$ cat src/rtl/ddr3_addr_dly_sequencer.sv
// Address/command IOD delay-line sequencer: turns one tap request at a time into
// per-lane LOAD / DIRECTION / MOVE pulses and tracks a shadow tap count per lane.
module ddr3_addr_dly_sequencer #(
    parameter int unsigned NUM_LANES = 16,
    parameter int unsigned TAP_W     = 8,
    parameter int unsigned MAX_TAP   = 255,
    parameter int unsigned INIT_TAP  = 1,
    parameter int unsigned MOVE_GAP  = 4,
    parameter int unsigned LOAD_WAIT = 4,
    localparam int unsigned LaneW    = (NUM_LANES > 1) ? $clog2(NUM_LANES) : 1
) (
    input  logic                 FAB_CLK,
    input  logic                 ARST_N,
    input  logic                 req_valid,
    output logic                 req_ready,
    input  logic                 req_op,
    input  logic [LaneW-1:0]     req_lane,
    input  logic [TAP_W-1:0]     req_tap,
    output logic                 done,
    output logic                 err,
    output logic [TAP_W-1:0]     cur_tap,
    output logic [NUM_LANES-1:0] DELAY_LINE_MOVE,
    output logic [NUM_LANES-1:0] DELAY_LINE_DIRECTION,
    output logic [NUM_LANES-1:0] DELAY_LINE_LOAD,
    input  logic [NUM_LANES-1:0] DELAY_LINE_OUT_OF_RANGE
);

    localparam int unsigned MaxWait = (MOVE_GAP > LOAD_WAIT) ? MOVE_GAP : LOAD_WAIT;
    localparam int unsigned CntW    = (MaxWait > 1) ? $clog2(MaxWait + 1) : 1;

    typedef enum logic [2:0] {
        StIdle,
        StSetup,
        StMove,
        StGap,
        StLoad,
        StLwait,
        StFin
    } state_e;

    state_e             state_q, state_d;
    logic [LaneW-1:0]   lane_q, lane_d;
    logic               op_q, op_d;
    logic [TAP_W-1:0]   tap_q, tap_d;
    logic               dir_q, dir_d;
    logic               err_q, err_d;
    logic [CntW-1:0]    cnt_q, cnt_d;
    logic [TAP_W-1:0]   cur_tap_q, cur_tap_d;
    logic [TAP_W-1:0]   shadow_q [NUM_LANES];
    logic [TAP_W-1:0]   shadow_d [NUM_LANES];

    logic                 lane_ok;
    logic                 tap_ok;
    logic [LaneW-1:0]     lane_idx;
    logic [NUM_LANES-1:0] lane_oh;
    logic [TAP_W-1:0]     cur_shadow;
    logic [TAP_W-1:0]     fin_tap;

    // Illegal lanes are steered to index 0 but masked out of every pulse and write.
    assign lane_ok    = {1'b0, lane_q} < (LaneW + 1)'(NUM_LANES);
    assign tap_ok     = {1'b0, tap_q} <= (TAP_W + 1)'(MAX_TAP);
    assign lane_idx   = lane_ok ? lane_q : '0;
    assign lane_oh    = lane_ok ? (NUM_LANES'(1) << lane_idx) : '0;
    assign cur_shadow = shadow_q[lane_idx];
    assign fin_tap    = lane_ok ? cur_shadow : '0;

    always_comb begin
        state_d              = state_q;
        lane_d               = lane_q;
        op_d                 = op_q;
        tap_d                = tap_q;
        dir_d                = dir_q;
        err_d                = err_q;
        cnt_d                = cnt_q;
        cur_tap_d            = cur_tap_q;
        shadow_d             = shadow_q;
        req_ready            = 1'b0;
        done                 = 1'b0;
        err                  = 1'b0;
        cur_tap              = cur_tap_q;
        DELAY_LINE_MOVE      = '0;
        DELAY_LINE_DIRECTION = '0;
        DELAY_LINE_LOAD      = '0;

        case (state_q)
            StIdle: begin
                req_ready = 1'b1;
                if (req_valid) begin
                    lane_d  = req_lane;
                    op_d    = req_op;
                    tap_d   = req_tap;
                    dir_d   = 1'b0;
                    err_d   = 1'b0;
                    state_d = StSetup;
                end
            end
            StSetup: begin
                if (!lane_ok || (!op_q && !tap_ok)) begin
                    err_d   = 1'b1;
                    state_d = StFin;
                end else if (op_q) begin
                    state_d = StLoad;
                end else if (tap_q == cur_shadow) begin
                    state_d = StFin;
                end else begin
                    dir_d                = tap_q > cur_shadow;
                    DELAY_LINE_DIRECTION = (tap_q > cur_shadow) ? lane_oh : '0;
                    state_d              = StMove;
                end
            end
            StMove: begin
                DELAY_LINE_MOVE      = lane_oh;
                DELAY_LINE_DIRECTION = dir_q ? lane_oh : '0;
                shadow_d[lane_idx]   = dir_q ? cur_shadow + TAP_W'(1) : cur_shadow - TAP_W'(1);
                cnt_d                = CntW'(MOVE_GAP - 1);
                state_d              = StGap;
            end
            StGap: begin
                DELAY_LINE_DIRECTION = dir_q ? lane_oh : '0;
                if (|(DELAY_LINE_OUT_OF_RANGE & lane_oh)) begin
                    // Undo the step the IOD refused.
                    shadow_d[lane_idx] = dir_q ? cur_shadow - TAP_W'(1) : cur_shadow + TAP_W'(1);
                    err_d              = 1'b1;
                    state_d            = StFin;
                end else if (cnt_q == '0) begin
                    state_d = (cur_shadow == tap_q) ? StFin : StMove;
                end else begin
                    cnt_d = cnt_q - CntW'(1);
                end
            end
            StLoad: begin
                DELAY_LINE_LOAD    = lane_oh;
                shadow_d[lane_idx] = TAP_W'(INIT_TAP);
                cnt_d              = CntW'(LOAD_WAIT - 1);
                state_d            = StLwait;
            end
            StLwait: begin
                if (cnt_q == '0) begin
                    state_d = StFin;
                end else begin
                    cnt_d = cnt_q - CntW'(1);
                end
            end
            StFin: begin
                done                 = 1'b1;
                err                  = err_q;
                cur_tap              = fin_tap;
                cur_tap_d            = fin_tap;
                DELAY_LINE_DIRECTION = dir_q ? lane_oh : '0;
                state_d              = StIdle;
            end
            default: state_d = StIdle;
        endcase
    end

    always_ff @(posedge FAB_CLK or negedge ARST_N) begin
        if (!ARST_N) begin
            state_q   <= StIdle;
            lane_q    <= '0;
            op_q      <= 1'b0;
            tap_q     <= '0;
            dir_q     <= 1'b0;
            err_q     <= 1'b0;
            cnt_q     <= '0;
            cur_tap_q <= '0;
            for (int i = 0; i < NUM_LANES; i++) begin
                shadow_q[i] <= TAP_W'(INIT_TAP);
            end
        end else begin
            state_q   <= state_d;
            lane_q    <= lane_d;
            op_q      <= op_d;
            tap_q     <= tap_d;
            dir_q     <= dir_d;
            err_q     <= err_d;
            cnt_q     <= cnt_d;
            cur_tap_q <= cur_tap_d;
            shadow_q  <= shadow_d;
        end
    end

endmodule

$ cat config.mk
export PLATFORM = asap7
export DESIGN_NAME = ddr3_addr_dly_sequencer
export DESIGN_NICKNAME = d
export VERILOG_FILES = /design/src/rtl/ddr3_addr_dly_sequencer.sv
export SDC_FILE = /design/constraint.sdc
export NUM_CORES = 1
export LEC_CHECK = 0
export BUFFER_PORTS_ARGS = -buffer_cell BUFx2_ASAP7_75t_R
export CORE_ASPECT_RATIO = 0.7
export CORE_MARGIN = 1
export CORE_UTILIZATION = 55
export CORNER = BC
export CTS_BUF_LIST = BUFx16f_ASAP7_75t_R
export DETAILED_ROUTE_END_ITERATION = 12
export GPL_TIMING_DRIVEN = 0
export PLACE_DENSITY = 0.76
export SETUP_SLACK_MARGIN = 10.0
export SYNTH_ARGS = -nofsm -noshare
export SYNTH_HDL_FRONTEND = slang
export SYNTH_SLANG_ARGS = --single-unit
$ cat constraint.sdc
# times in ps, capacitances in fF
create_clock -name FAB_CLK -period 355 [get_ports FAB_CLK]
set_input_delay 35.5 -clock FAB_CLK [delete_from_list [all_inputs] [get_ports FAB_CLK]]
set_output_delay 35.5 -clock FAB_CLK [all_outputs]
set_load 5 [all_outputs]
-- Word level (Yosys, flattened, before mapping)
Index checks and enable logic that the tools add are counted.
- bits in latches: 0
- bits of input ports: 32
- register bits: 157
- memory bits (read-only): 0
- logic and storage cells: 106
- memories: 0
- RAM bits: 0
- reductions and logical operators: 16
- $mul: 0
- shift operators: 1
- bitwise gates (word level): 5
- mux-type cells: 39
- divide/modulo/power cells: 0
- magnitude comparators: 3
- $add $sub $neg: 3
- eq/ne operators: 15
- operator list (cell ; number):
    128-bit case mux with 3 select lines ; 1
    128-bit bitwise mux ; 2
    128-bit 2-to-1 mux ; 1
    112-bit bitwise AND ; 1
    112-bit NOT ; 1
    16-bit 2-to-1 mux ; 6
    8-bit 2-to-1 mux ; 6
    8-bit binary-select mux with 4-bit select ; 1
    8-bit demux with 4-bit select ; 1
    16-bit case mux with 2 select lines ; 1
    3-bit 2-to-1 mux ; 9
    3-bit case mux with 6 select lines ; 1
    16-bit bitwise AND ; 1
    8-bit equality test ; 2
    16-bit OR ; 1
    16-bit OR reduction ; 1
    1-bit by 4-bit << shifter with 16-bit output (first input constant) ; 1
    2-bit != test (second input constant) ; 6
    3-bit equality test (second input constant) ; 3
    3-bit case mux with 3 select lines ; 1
    8-bit by 1-bit adder with 8-bit output (second input constant) ; 1
    8-bit greater-than comparator ; 1
    8-bit by 1-bit subtractor with 8-bit output (second input constant) ; 1
    1-bit 2-to-1 mux ; 7
    other kinds (17) ; 25

-- Logic depth before layout (Yosys ltp)
Gate-level depths: netlist of the first run.
- word-level depth: 9
- gate-level depth with buffers: 14
- mapped depth without buffers: 9

-- Worst setup path after synthesis of the first run
No wires, ideal clock.
- path kind: register to output
- start point: register lane_q[1]
- end point: output DELAY_LINE_DIRECTION[10]
- data arrival time: 317.3 ps
- setup slack: 2.2 ps
- stages on the path, launching flop included: 14
- required time: 319.5 ps
- cell sequence: DFFASRHQNx1 -> BUFx12f -> BUFx4f -> NAND2x1 -> OA211x2 -> OR3x1 -> AND4x1 -> BUFx3 -> XNOR2x2 -> OR4x1 -> AO31x2 -> AOI22x1 -> BUFx6f -> AND3x1
- cells in the longest elaborated chain, start to end: 9
- elaborated cells between the ends (all ways): 12
- classes of those cells: order compare: 1; eq/ne: 1; shift: 1; mux: 8; bitwise: 1
- ends and longest elaborated chain (what ; RTL line ; source):
    start: declaration ; 42 ; logic [LaneW-1:0] lane_q, lane_d;
    start signal: assignment ; 171 ; lane_q <= lane_d;
    4-bit NOT with 5-bit output (not written as such) ; 64 ; assign cur_shadow = shadow_q[lane_idx];
    8-bit binary-select mux with 4-bit select ; 64 ;
    8-bit 2-to-1 mux (not written as such) (2 in series) ; 64 ;
    8-bit greater-than comparator ; 107 ; DELAY_LINE_DIRECTION = (tap_q > cur_shadow) ? lane_oh : '0;
    16-bit 2-to-1 mux ; 107 ;
    16-bit 2-to-1 mux ; 103 ; end else if (tap_q == cur_shadow) begin
    16-bit 2-to-1 mux ; 101 ; end else if (op_q) begin
    16-bit case mux with 2 select lines * ; 85 ; case (state_q)
    end: declaration ; 23 ; output logic [NUM_LANES-1:0] DELAY_LINE_DIRECTION,
Mark *: on every way between the ends. The rest lies on a longest branch, timed or not. The select of a mux whose other input is x is not followed.

-- Final worst setup path of the first run
- start point: register lane_q[1]
- end point: output DELAY_LINE_DIRECTION[2]
Same word-level chain as after synthesis.

==> results of run 1 <==
==> area by class of cell <==
cell class              count  area, sq um
fillers                  1304         75.3
multi-input cells         713         72.7
flip-flops and latches    157         59.5
repair buffers            157         15.0
plain buffers              87         9.61
tie cells                 157         6.87
clock buffers              17         5.45
inverters                  87         3.86
well taps                  98         2.86
clock inverters            15         2.42
==> power by group <==
group          internal, mW  switching, mW  total (mW)
logic                  2.25           2.35        4.59
clock network         0.471          0.347       0.818
registers              1.13          0.247        1.38
total                  3.85           2.94        6.79
==> what timing repair did <==
item | in CTS | in global routing
resized for setup | 102 | 42
cloned | 3 | 7
hold buffers | 10 | 3
setup buffers | 25 | 17
setup endpoints to repair | 138 | 144
pin swaps | 13 | 21
hold endpoints to repair | 14 | 3
==> metal layers <==
metal / global-route usage, % / wire, um / vias up
M7: 0 / 0 / -
M6: 0 / 8 / 0
M5: 2.97 / 103 / 6
M4: 7.09 / 811 / 139
M3: 27.2 / 1880 / 1274
M2: 36.6 / 1380 / 6428
M1: - / - / 4038
==> through the flow <==
| step | TNS (ps) | setup slack [ps] |
|---|---|---|
| finish | -1862 | -71.5 |
| global route | -2604 | -80.3 |
| CTS | -1343 | -70.7 |
| detailed placement | -1238 | -43.5 |
| global placement | -1125 | -43.3 |
| floorplan | 0 | 7.72 |
==> worst max-delay path by stage <==
stage	start	to	slack [ps]	cells past startpoint
3_5_place_dp	lane_q[0]	DELAY_LINE_DIRECTION[12]	-44	13
3_3_place_gp	lane_q[0]	DELAY_LINE_DIRECTION[11]	-43	13
5_1_grt	lane_q[1]	DELAY_LINE_DIRECTION[6]	-80	14
2_1_floorplan	lane_q[1]	DELAY_LINE_DIRECTION[10]	8	13
4_1_cts	lane_q[1]	DELAY_LINE_DIRECTION[6]	-71	15
6_report	lane_q[1]	DELAY_LINE_DIRECTION[2]	-71	15
==> cells by family (layout without fill, tap and decap cells) <==
family	after synthesis	in the layout	share of synthesized area (%)
xor+xnor	20	20	2.29
compound gates	300	300	22.9
flops	157	157	41.7
other cells	1	157	0.0307
simple gates	390	390	24.4
buf+inv	175	363	8.39
fa+ha+maj	3	3	0.276
==> state kept, by name, indices dropped and copies added (netlist names) <==
signal     count
shadow_q     128
cur_tap_q      8
tap_q          8
lane_q         4
cnt_q          3
state_q        3
dir_q          1
err_q          1
op_q           1
==> cells in the final DEF, fill, tap and decap left out, drive strengths merged <==
cell type  netlist  layout
AND3            55      55
NAND3            3       3
AO22             7       7
AO32             3       3
CKINVDC          0       4
XOR2             7       7
OA22             1       1
OA31             2       2
AOI21            5       5
BUF             88     261
MAJ              3       3
OR5              1       1
INV             87      98
NAND2          194     194
AND5             3       3
OA33             2       2
AO21            47      47
OAI21           11      11
OR2             11      11
DFFASRHQN      157     157
AO31             2       2
XNOR2           13      13
AND4            12      12
AOI211           1       1
TIEHI            1     157
OR3             39      39
AO221            6       6
OA211           65      65
OA21           143     143
AOI22            4       4
OAI22            1       1
OR4             12      12
AND2            33      33
NOR2            27      27
==> worst reg2reg max path, stage by stage, from the launching register on <==
cell and delay, ps:
DFFASRHQNx1_ASAP7_75t_R 45, BUFx3_ASAP7_75t_R 18, BUFx6f_ASAP7_75t_R 17, BUFx3_ASAP7_75t_R 24, NAND2x1_ASAP7_75t_R 11, OA211x2_ASAP7_75t_R 27, OA33x2_ASAP7_75t_R 31, AND2x4_ASAP7_75t_R 18
BUFx3_ASAP7_75t_R 19, OR3x2_ASAP7_75t_R 31, OR5x1_ASAP7_75t_R 37, XNOR2x1_ASAP7_75t_R 11, AO22x2_ASAP7_75t_R 29, BUFx6f_ASAP7_75t_R 23, OA21x2_ASAP7_75t_R 18
==> run summary, run 1 <==
* **CTS buffer count** 17
* **final setup violating endpoints** 94
* **number of cells on the worst reg-to-reg path** 14
* **final antenna diode count** 0
* **cell seen most often among critical-path stages** BUFx3_ASAP7_75t_R
* **worst hold slack after final layout** 2.12 ps
* **Post-DRT Antenna Nets** 0
* **R2R Path End** shadow_q[94]
* **total wire length** 4180 um
* **number of distinct library cells after synthesis** 42
* **final estimated routing congestion in global placement** 0.621
* **startpoint type of the worst setup path** flop
* **Avg WL per Cell** 2.81 um
* **Post-Syn Area** 143 sq um
* **count of yosys warnings during synthesis** 1
* **IO Pins** 91
* **Placeable Area** 254 sq um
* **power per standard cell area** 38,100 nW/um^2
* **layout net count** 1,409
* **Total Power Consumption** 6.79 mW
* **overall die area** 329 sq um
* **cells taking the most area after synthesis** DFFASRHQNx1_ASAP7_75t_R 42%, NAND2x1_ASAP7_75t_R 12%, OA21x2_ASAP7_75t_R 10%
* **via count of the first global-routing pass** 10,122
* **clock latency at the later pin of the worst-skew pair** 50 ps
* **area delta synth->final** 25.0%
* **ratio of cells with drive above 1 in the final layout** 42.2%
* **kind of end point of the critical path** primary output
* **register bit count reported by yosys** 157
* **cell accounting for the most synthesized area** DFFASRHQNx1_ASAP7_75t_R
* **die height** 15.5 um
* **main flop type after synthesis** DFFASRHQNx1_ASAP7_75t_R
* **count of vias placed by the detailed router** 11,885
* **largest net degree at the start of global routing** 69
* **maximum clock frequency** 2340 MHz
* **Bufs on Longest Clock Path** 2
* **crit-path max cell delay** 46 ps
* **type of the worst setup path** reg2out
* **startpoint of the most critical register-to-register path** lane_q[1]
* **leakage power summed over all cells** 106 nW
* **post-synthesis async set-or-reset flop share** 100%
* **most repeated cell in the gate-level netlist after synthesis** NAND2x1_ASAP7_75t_R
* **Least-Margin Pin Slew** 153 ps
* **fin crit share** 120%
* **core occupancy in the finished layout** 70.3%
* **flop-to-flop setup slack** -19 ps
* **Post-DP Area** 160 sq um
* **result of the run** complete, but fails checks
* **drt pass-1 iters** 4
* **width of the die** 21.2 um
* **half-perimeter wire length after detailed placement** 2880 um
* **Critical path buffers and inverters** 6
* **required time of the worst setup path** 320 ps
* **headroom to the max-slew limit** 52.3%
* **Via density** 7.99
* **CP cell instances** BUFx3 > BUFx6f > BUFx12f > NAND2x1 > OA211x2 > OR3x1 > AND4x1 > BUFx6f > XNOR2x2 > OR4x1 > AO31x2 > AOI22x1 > BUFx3 > AND3x1 > BUFx3
* **Cell Count, Final, Fillers Out** 1,488
* **starting utilization of the core area** 56.3%
* **max-cap check violation count** 0
* **number of design-rule violations left by the first detailed-router iteration** 375
* **family of cells with the greatest summed delay on the critical path** buffers and inverters
* **first-pass GRT wire length** 5970 um
* **maximum clock skew at final layout** 7.37 ps
* **CTS tree** done
* **RSZ-0062 raised after global routing** true
* **clock-pin slew reported for the worst setup and hold paths after clock tree synthesis** 12 ps
* **drt drc** 0
* **post-route cell area** 178 sq um
* **largest fanout on the critical path** 6
* **Cells after Synth** 1,046
* **worst min path class** in2async
* **CTS sink count** 157
* **Port Buffer Count** 90
* **commonest cells in the synthesized netlist** 194 x NAND2x1_ASAP7_75t_R, 157 x DFFASRHQNx1_ASAP7_75t_R, 143 x OA21x2_ASAP7_75t_R
* **failing checks** setup timing
* **number of H-tree branching levels** 4
* **Yosys top cell area share** 41.7%
* **number of cells in the design after placement** 1,392
* **Min Clock Period, post-route** 426 ps
* **largest vdd supply drop** 11.5 mV
* **clock root buffer** BUFx16f_ASAP7_75t_R
* **number of failing hold endpoints at the final stage** 0
* **number of pins exceeding their max-slew limit in the final report** 0
* **Worst path slowest cell** DFFASRHQNx1_ASAP7_75t_R
* **remaining global-route overflow** 0
* **Worst Slack Setup Final** -71.5 ps
* **Worst EP arrival** 391 ps
* **Mean Syn Cell Area** 0.136 sq um
* **number of cell rows** 49
* **sequential area share after synthesis** 41.7%
* **total track usage** 14.9%
No activity file was read; power rests on OpenSTA's default activity.
==> inputs of run 2 (changes only) <==
--- a/config.mk
+++ b/config.mk
@@ -13,7 +13,9 @@
 export CTS_BUF_LIST = BUFx16f_ASAP7_75t_R
 export DETAILED_ROUTE_END_ITERATION = 12
 export GPL_TIMING_DRIVEN = 0
+export HOLD_SLACK_MARGIN = 12.0
 export PLACE_DENSITY = 0.76
+export REMOVE_ABC_BUFFERS = 1
 export SETUP_SLACK_MARGIN = 10.0
 export SYNTH_ARGS = -nofsm -noshare
 export SYNTH_HDL_FRONTEND = slang
==> run summary, run 2 (synthesis results as in run 1) <==
* **CTS buffer count** 17, unchanged
* **type of the worst setup path** reg2out
* **clock-pin slew reported for the worst setup and hold paths after clock tree synthesis** 10 ps, about the same
* **routed length on M2** 1230 um, -11%
* **Total Power Consumption** 6.27 mW, -7.6%
* **overall die area** 329 sq um, unchanged
* **Least-Margin Pin Slew** 215 ps, +62.3 ps
* **leakage power summed over all cells** 103 nW, -3.1%
* **ratio of cells with drive above 1 in the final layout** 40.2%, -1.9 points
* **post-route cell area** 173 sq um, -3.1%
* **post-placement setup slack** -299 ps, -255 ps
* **width of the die** 21.2 um, unchanged
* **largest register by flop count** shadow_q
* **RSZ-0062 raised after global routing** true
* **Avg WL per Cell** 2.57 um, -8.5%
* **number of failing hold endpoints at the final stage** 0, unchanged
* **fin crit share** 126%, +6.2 points
* **drt drc** 0, unchanged
* **via count of the first global-routing pass** 9,806, -3.1%
* **CTS sink count** 157, unchanged
* **layout net count** 1,361, -3.4%
* **area delta synth->final** 21.1%
* **Post-DP Area** 153 sq um, -4.3%
* **combined area of the multi-input logic cells** 73.2 sq um, +0.62%
* **power per standard cell area** 36,300 nW/um^2, -4.7%
* **Worst Slack Setup Final** -93.4 ps, -22.0 ps
* **result of the run** complete, but fails checks
* **required time of the worst setup path** 320 ps, about the same
* **kind of end point of the critical path** primary output
* **total track usage** 13.4%, -1.5 points
* **failing checks** setup timing
* **Port Buffer Count** 90, unchanged
* **first-pass GRT wire length** 5520 um, -7.6%
* **total wire length** 3700 um, -11%
* **number of design-rule violations left by the first detailed-router iteration** 367, -2.1%
* **drt pass-1 iters** 4, unchanged
* **M2 Use GR** 33.4%, -3.2 points
* **maximum clock frequency** 2230 MHz, -4.9%
* **count of vias placed by the detailed router** 11,386, -4.2%
* **CTS tree** done
* **commonest non-fill, non-tap cell in the layout** NAND2x1_ASAP7_75t_R
* **fillers** 1,209, -7.3%
* **final antenna diode count** 0, unchanged
* **number of H-tree branching levels** 4, unchanged
* **IO Pins** 91, unchanged
* **Min Clock Period, post-route** 448 ps, +22.0 ps
* **clock root buffer** BUFx16f_ASAP7_75t_R
* **Top Usage Layer GRT** M2
* **half-perimeter wire length after detailed placement** 2130 um, -26%
* **M4 usage** 6.03%, -1.1 points
* **final setup violating endpoints** 103, +9.6%
* **M3 layer wire length in the routed design** 1660 um, -12%
* **startpoint type of the worst setup path** flop
* **final estimated routing congestion in global placement** 0.574, -7.5%
* **Worst EP arrival** 413 ps, +22 ps
* **clock latency at the later pin of the worst-skew pair** 52 ps, +2 ps
* **Bufs on Longest Clock Path** 2, unchanged
* **number of pins exceeding their max-slew limit in the final report** 0, unchanged
* **M4 WL post-DR** 725 um, -11%
* **M3 global-route usage** 24.7%, -2.5 points
* **largest net degree at the start of global routing** 72, +4.3%
* **remaining global-route overflow** 0, unchanged
* **largest registers** shadow_q x128, cur_tap_q x8, tap_q x8
* **sequential cell area** 59.5 sq um, unchanged
* **largest vdd supply drop** 14.6 mV, +27%
* **Via density** 7.91, -1.0%
* **Post-DRT Antenna Nets** 0, unchanged
* **flip-flop count of the largest register, all copies and words added** 128, unchanged
* **maximum clock skew at final layout** 9.93 ps, +2.56 ps
* **die height** 15.5 um, unchanged
* **worst min path class** in2reg
* **max-cap check violation count** 0, unchanged
* **number of cell rows** 49, unchanged
* **headroom to the max-slew limit** 32.8%, -19 points
* **largest fanout on the critical path** 8, +2
* **starting utilization of the core area** 56.3%, unchanged
* **Total Negative Setup Slacks** -3509 ps, -1647 ps
* **Placeable Area** 254 sq um, unchanged
* **top library cells by usage in the layout, fill and taps aside** 188 x NAND2x1_ASAP7_75t_R, 157 x DFFASRHQNx1_ASAP7_75t_R, 157 x TIEHIx1_ASAP7_75t_R
* **core occupancy in the finished layout** 68.1%, -2.2 points
## run 2: cell count changes in the layout (fill, tap and decap cells not counted), sizes merged
cell,change
AO21,+1
INV,+4
CKINVDC,-4
BUF,-53
AO22,+3
OR3,+1
## run 2: worst max-delay path, cell delays in order, from the launching register on
cell and delay [ps]:
DFFASRHQNx1_ASAP7_75t_R 45, BUFx12_ASAP7_75t_R 23, BUFx12f_ASAP7_75t_R 13, BUFx12f_ASAP7_75t_R 13, BUFx12f_ASAP7_75t_R 14, BUFx16f_ASAP7_75t_R 16
NAND2x1_ASAP7_75t_R 7, OA211x2_ASAP7_75t_R 20, OR3x1_ASAP7_75t_R 14, AND4x2_ASAP7_75t_R 32, XNOR2x2_ASAP7_75t_R 29, OR4x1_ASAP7_75t_R 29
AO31x2_ASAP7_75t_R 18, AOI22x1_ASAP7_75t_R 18, BUFx6f_ASAP7_75t_R 19, AND3x1_ASAP7_75t_R 20, BUFx3_ASAP7_75t_R 17
## run 2: cell type report
type | instances | share of cell area, %
Multi-Input combinational cell | 718 | 42.4
Sequential cell | 157 | 34.5
Timing Repair Buffer | 191 | 11.6
Tie cell | 157 | 3.98
Clock buffer | 17 | 3.16
Inverter | 87 | 2.25
Tap cell | 98 | 1.65
Clock inverter | 15 | 0.506
## run 2: metrics by stage
stage / hold WS [ps] / instances
2_1_floorplan: 9.71 / 1114
5_1_grt: 13.0 / 1440
4_1_cts: 12.5 / 1434
6_report: 15.0 / 1440
3_5_place_dp: 36.8 / 1311
3_3_place_gp: 36.8 / 1302
## run 2: path summary, 6_finish.rpt
path | endpoint | slack, ps | from | depth (start not counted)
min | tap_q[0] | 15 | req_tap[0] | 3
max reg2reg | shadow_q[71] | -36 | lane_q[1] | 17
max in group asynchronous | shadow_q[64] | 225 | ARST_N | 3
min in group asynchronous | tap_q[4] | 20 | ARST_N | 3
max | DELAY_LINE_DIRECTION[1] | -93 | lane_q[1] | 16
min reg2reg | cnt_q[2] | 38 | cnt_q[2] | 1
## run 2: power breakdown
part | internal [mW] | switching [mW]
registers | 1.13 | 0.256
logic | 2.01 | 2.13
clock network | 0.450 | 0.296
## run 2: metal layers
layer	share of wire, %	up-vias
M7	0	-
M3	45	1112
M5	2.2	0
M2	33	6204
M6	0	0
M4	20	113
M1	-	3957
## run 2: timing repair
| action | in CTS | in global routing |
|---|---|---|
| setup buffers | 59 | 4 |
| hold buffers | 21 | 0 |
| endpoints found under the hold margin | 30 | 0 |
| pin swaps | 39 | 21 |
| cloned | 11 | 2 |
| resized for setup | 88 | 20 |
| setup endpoints to repair | 182 | 149 |
==> inputs of run 3 (changes only) <==
--- a/config.mk
+++ b/config.mk
@@ -16,7 +16,6 @@
 export HOLD_SLACK_MARGIN = 12.0
 export PLACE_DENSITY = 0.76
 export REMOVE_ABC_BUFFERS = 1
-export SETUP_SLACK_MARGIN = 10.0
 export SYNTH_ARGS = -nofsm -noshare
 export SYNTH_HDL_FRONTEND = slang
 export SYNTH_SLANG_ARGS = --single-unit
==> run summary, run 3 (synthesis results as in run 1) <==
* **M4 WL post-DR** 737 um, +1.7%
* **clock-pin slew reported for the worst setup and hold paths after clock tree synthesis** 10 ps, about the same
* **RSZ-0062 raised after global routing** true
* **CTS sink count** 157, unchanged
* **number of design-rule violations left by the first detailed-router iteration** 399, +8.7%
* **fin crit share** 127%, +0.39 points
* **die height** 15.5 um, unchanged
* **top library cells by usage in the layout, fill and taps aside** 188 x NAND2x1_ASAP7_75t_R, 157 x DFFASRHQNx1_ASAP7_75t_R, 157 x TIEHIx1_ASAP7_75t_R
* **post-route cell area** 172 sq um, -0.56%
* **count of vias placed by the detailed router** 11,425, +0.34%
* **leakage power summed over all cells** 101 nW, -1.9%
* **failing checks** setup timing
* **remaining global-route overflow** 0, unchanged
* **headroom to the max-slew limit** 55.8%, +23 points
* **number of pins exceeding their max-slew limit in the final report** 0, unchanged
* **number of H-tree branching levels** 4, unchanged
* **post-placement setup slack** -299 ps, unchanged
* **required time of the worst setup path** 320 ps, about the same
* **startpoint type of the worst setup path** flop
* **type of the worst setup path** reg2out
* **width of the die** 21.2 um, unchanged
* **Critical path buffers and inverters** 7, unchanged
* **result of the run** complete, but fails checks
* **starting utilization of the core area** 56.3%, unchanged
* **Port Buffer Count** 90, unchanged
* **M3 layer wire length in the routed design** 1680 um, +1.1%
* **Placeable Area** 254 sq um, unchanged
* **Min Clock Period, post-route** 450 ps, +1.40 ps
* **routed length on M2** 1210 um, -1.7%
* **total track usage** 13.2%, -0.18 points
* **worst min path class** in2reg
* **number of cells in the design after placement** 1,311, unchanged
* **Via density** 7.93, +0.34%
* **largest net degree at the start of global routing** 72, unchanged
* **Worst Slack Setup Final** -94.8 ps, -1.40 ps
* **IO Pins** 91, unchanged
* **number of cell rows** 49, unchanged
* **Avg WL per Cell** 2.58 um, +0.22%
* **largest registers** shadow_q x128, cur_tap_q x8, tap_q x8
* **Total Negative Setup Slacks** -3306 ps, +202 ps
* **maximum clock frequency** 2220 MHz, -0.31%
* **final setup violating endpoints** 99, -3.9%
* **max-cap check violation count** 0, unchanged
* **CP cell instances** BUFx12 > BUFx12f > BUFx12f > BUFx12f > BUFx16f > NAND2x1 > OA211x2 > OR3x1 > AND4x2 > XNOR2x2 > OR4x1 > AO31x2 > AOI22x1 > BUFx6f > AND3x1 > BUFx3
* **via count of the first global-routing pass** 9,670, -1.4%
* **power per standard cell area** 36,200 nW/um^2, -0.20%
* **clock root buffer** BUFx16f_ASAP7_75t_R
* **Max Used Layer** M6
* **first-pass GRT wire length** 5450 um, -1.3%
* **largest fanout on the critical path** 8, unchanged
* **ratio of cells with drive above 1 in the final layout** 40.1%, -0.15 points
* **clock latency at the later pin of the worst-skew pair** 52 ps, about the same
* **Least-Margin Pin Slew** 141 ps, -73.7 ps
* **Post-DRT Antenna Nets** 0, unchanged
* **Worst EP arrival** 414 ps, about the same
* **final estimated routing congestion in global placement** 0.574, unchanged
* **CTS tree** done
* **Post-DP Area** 153 sq um, unchanged
* **final antenna diode count** 0, unchanged
* **layout net count** 1,361, unchanged
* **cell seen most often among critical-path stages** BUFx12f_ASAP7_75t_R
* **CTS buffer count** 17, unchanged
* **number of failing hold endpoints at the final stage** 0, unchanged
* **drt drc** 0, unchanged
* **Cell Count, Final, Fillers Out** 1,440, unchanged
* **crit-path max cell delay** 45 ps, about the same
* **Worst path slowest cell** DFFASRHQNx1_ASAP7_75t_R
* **commonest non-fill, non-tap cell in the layout** NAND2x1_ASAP7_75t_R
* **overall die area** 329 sq um, unchanged
* **family of cells with the greatest summed delay on the critical path** buffers and inverters
* **maximum clock skew at final layout** 8.87 ps, -1.06 ps
* **drt pass-1 iters** 6, +2
* **Bufs on Longest Clock Path** 2, unchanged
* **area delta synth->final** 20.4%
* **largest register by flop count** shadow_q
* **total wire length** 3710 um, +0.22%
* **flip-flop count of the largest register, all copies and words added** 128, unchanged
* **fillers** 1,221, +0.99%
* **kind of end point of the critical path** primary output
* **half-perimeter wire length after detailed placement** 2130 um, unchanged
* **largest vdd supply drop** 14.1 mV, -3.6%
-- run 3: routing by layer --
metal | vias up | track usage [%]
M1 | 3962 | -
M4 | 117 | 5.87
M3 | 1143 | 24.5
M6 | 0 | 0
M7 | - | 0
M2 | 6199 | 33.0
M5 | 4 | 2.02
-- run 3: repair_timing --
action | CTS | global route
gates cloned | 10 | 5
hold endpoints to repair | 30 | 0
resized for setup | 73 | 17
pin swaps | 30 | 29
setup endpoints to repair | 178 | 146
hold buffers | 21 | 0
setup buffers | 44 | 17
-- run 3: final cells by class --
type                            count  area, sq um  area share, %
Clock buffer                       17         5.45           3.17
Tap cell                           98         2.86           1.66
Clock inverter                     15        0.875          0.509
Multi-Input combinational cell    720         73.2           42.6
Inverter                           87         3.89           2.27
Tie cell                          157         6.87           4.00
Timing Repair Buffer              189         19.1           11.1
Sequential cell                   157         59.5           34.6
-- run 3: worst reg2reg max path, stage by stage, from the launching register on --
cell	delay, ps
DFFASRHQNx1_ASAP7_75t_R	45
BUFx12_ASAP7_75t_R	21
BUFx12f_ASAP7_75t_R	13
BUFx12f_ASAP7_75t_R	14
BUFx12f_ASAP7_75t_R	15
BUFx10_ASAP7_75t_R	20
NAND2x1_ASAP7_75t_R	7
OA211x2_ASAP7_75t_R	25
OA33x2_ASAP7_75t_R	29
AND2x4_ASAP7_75t_R	17
BUFx6f_ASAP7_75t_R	15
OR3x2_ASAP7_75t_R	30
BUFx3_ASAP7_75t_R	15
OR4x1_ASAP7_75t_R	26
XNOR2x1_ASAP7_75t_R	16
AO22x2_ASAP7_75t_R	32
OA21x2_ASAP7_75t_R	28
-- run 3: where the power goes --
group | internal, mW | leakage (nW) | total, mW | switching [mW]
registers | 1.13 | 19.3 | 1.39 | 0.256
clock network | 0.450 | 6.03 | 0.745 | 0.295
logic | 1.97 | 75.6 | 4.09 | 2.12
-- run 3: path summary, 6_finish.rpt --
kind                       cells after the start                      end  startpoint  slack (ps)
setup / recovery                              16  DELAY_LINE_DIRECTION[1]   lane_q[1]         -95
min in group asynchronous                      3                 tap_q[4]      ARST_N          21
setup reg to reg                              16              shadow_q[5]   lane_q[1]         -32
hold / removal                                 3                 tap_q[0]  req_tap[0]          15
max in group asynchronous                      3             shadow_q[64]      ARST_N         267
hold reg to reg                                1                 cnt_q[2]    cnt_q[2]          38
-- run 3: metrics by stage --
| stage | utilization, % | hold slack [ps] | power [mW] |
|---|---|---|---|
| final | 67.7 | 14.9 | 6.23 |
| after global routing | 67.7 | 13.0 | 6.38 |
| after CTS | 66.6 | 12.5 | 5.96 |
| after detailed placement | 60.4 | 36.8 | 4.67 |
| after global placement | 59.5 | 36.8 | 4.56 |
| after floorplan | - | 9.71 | 4.17 |
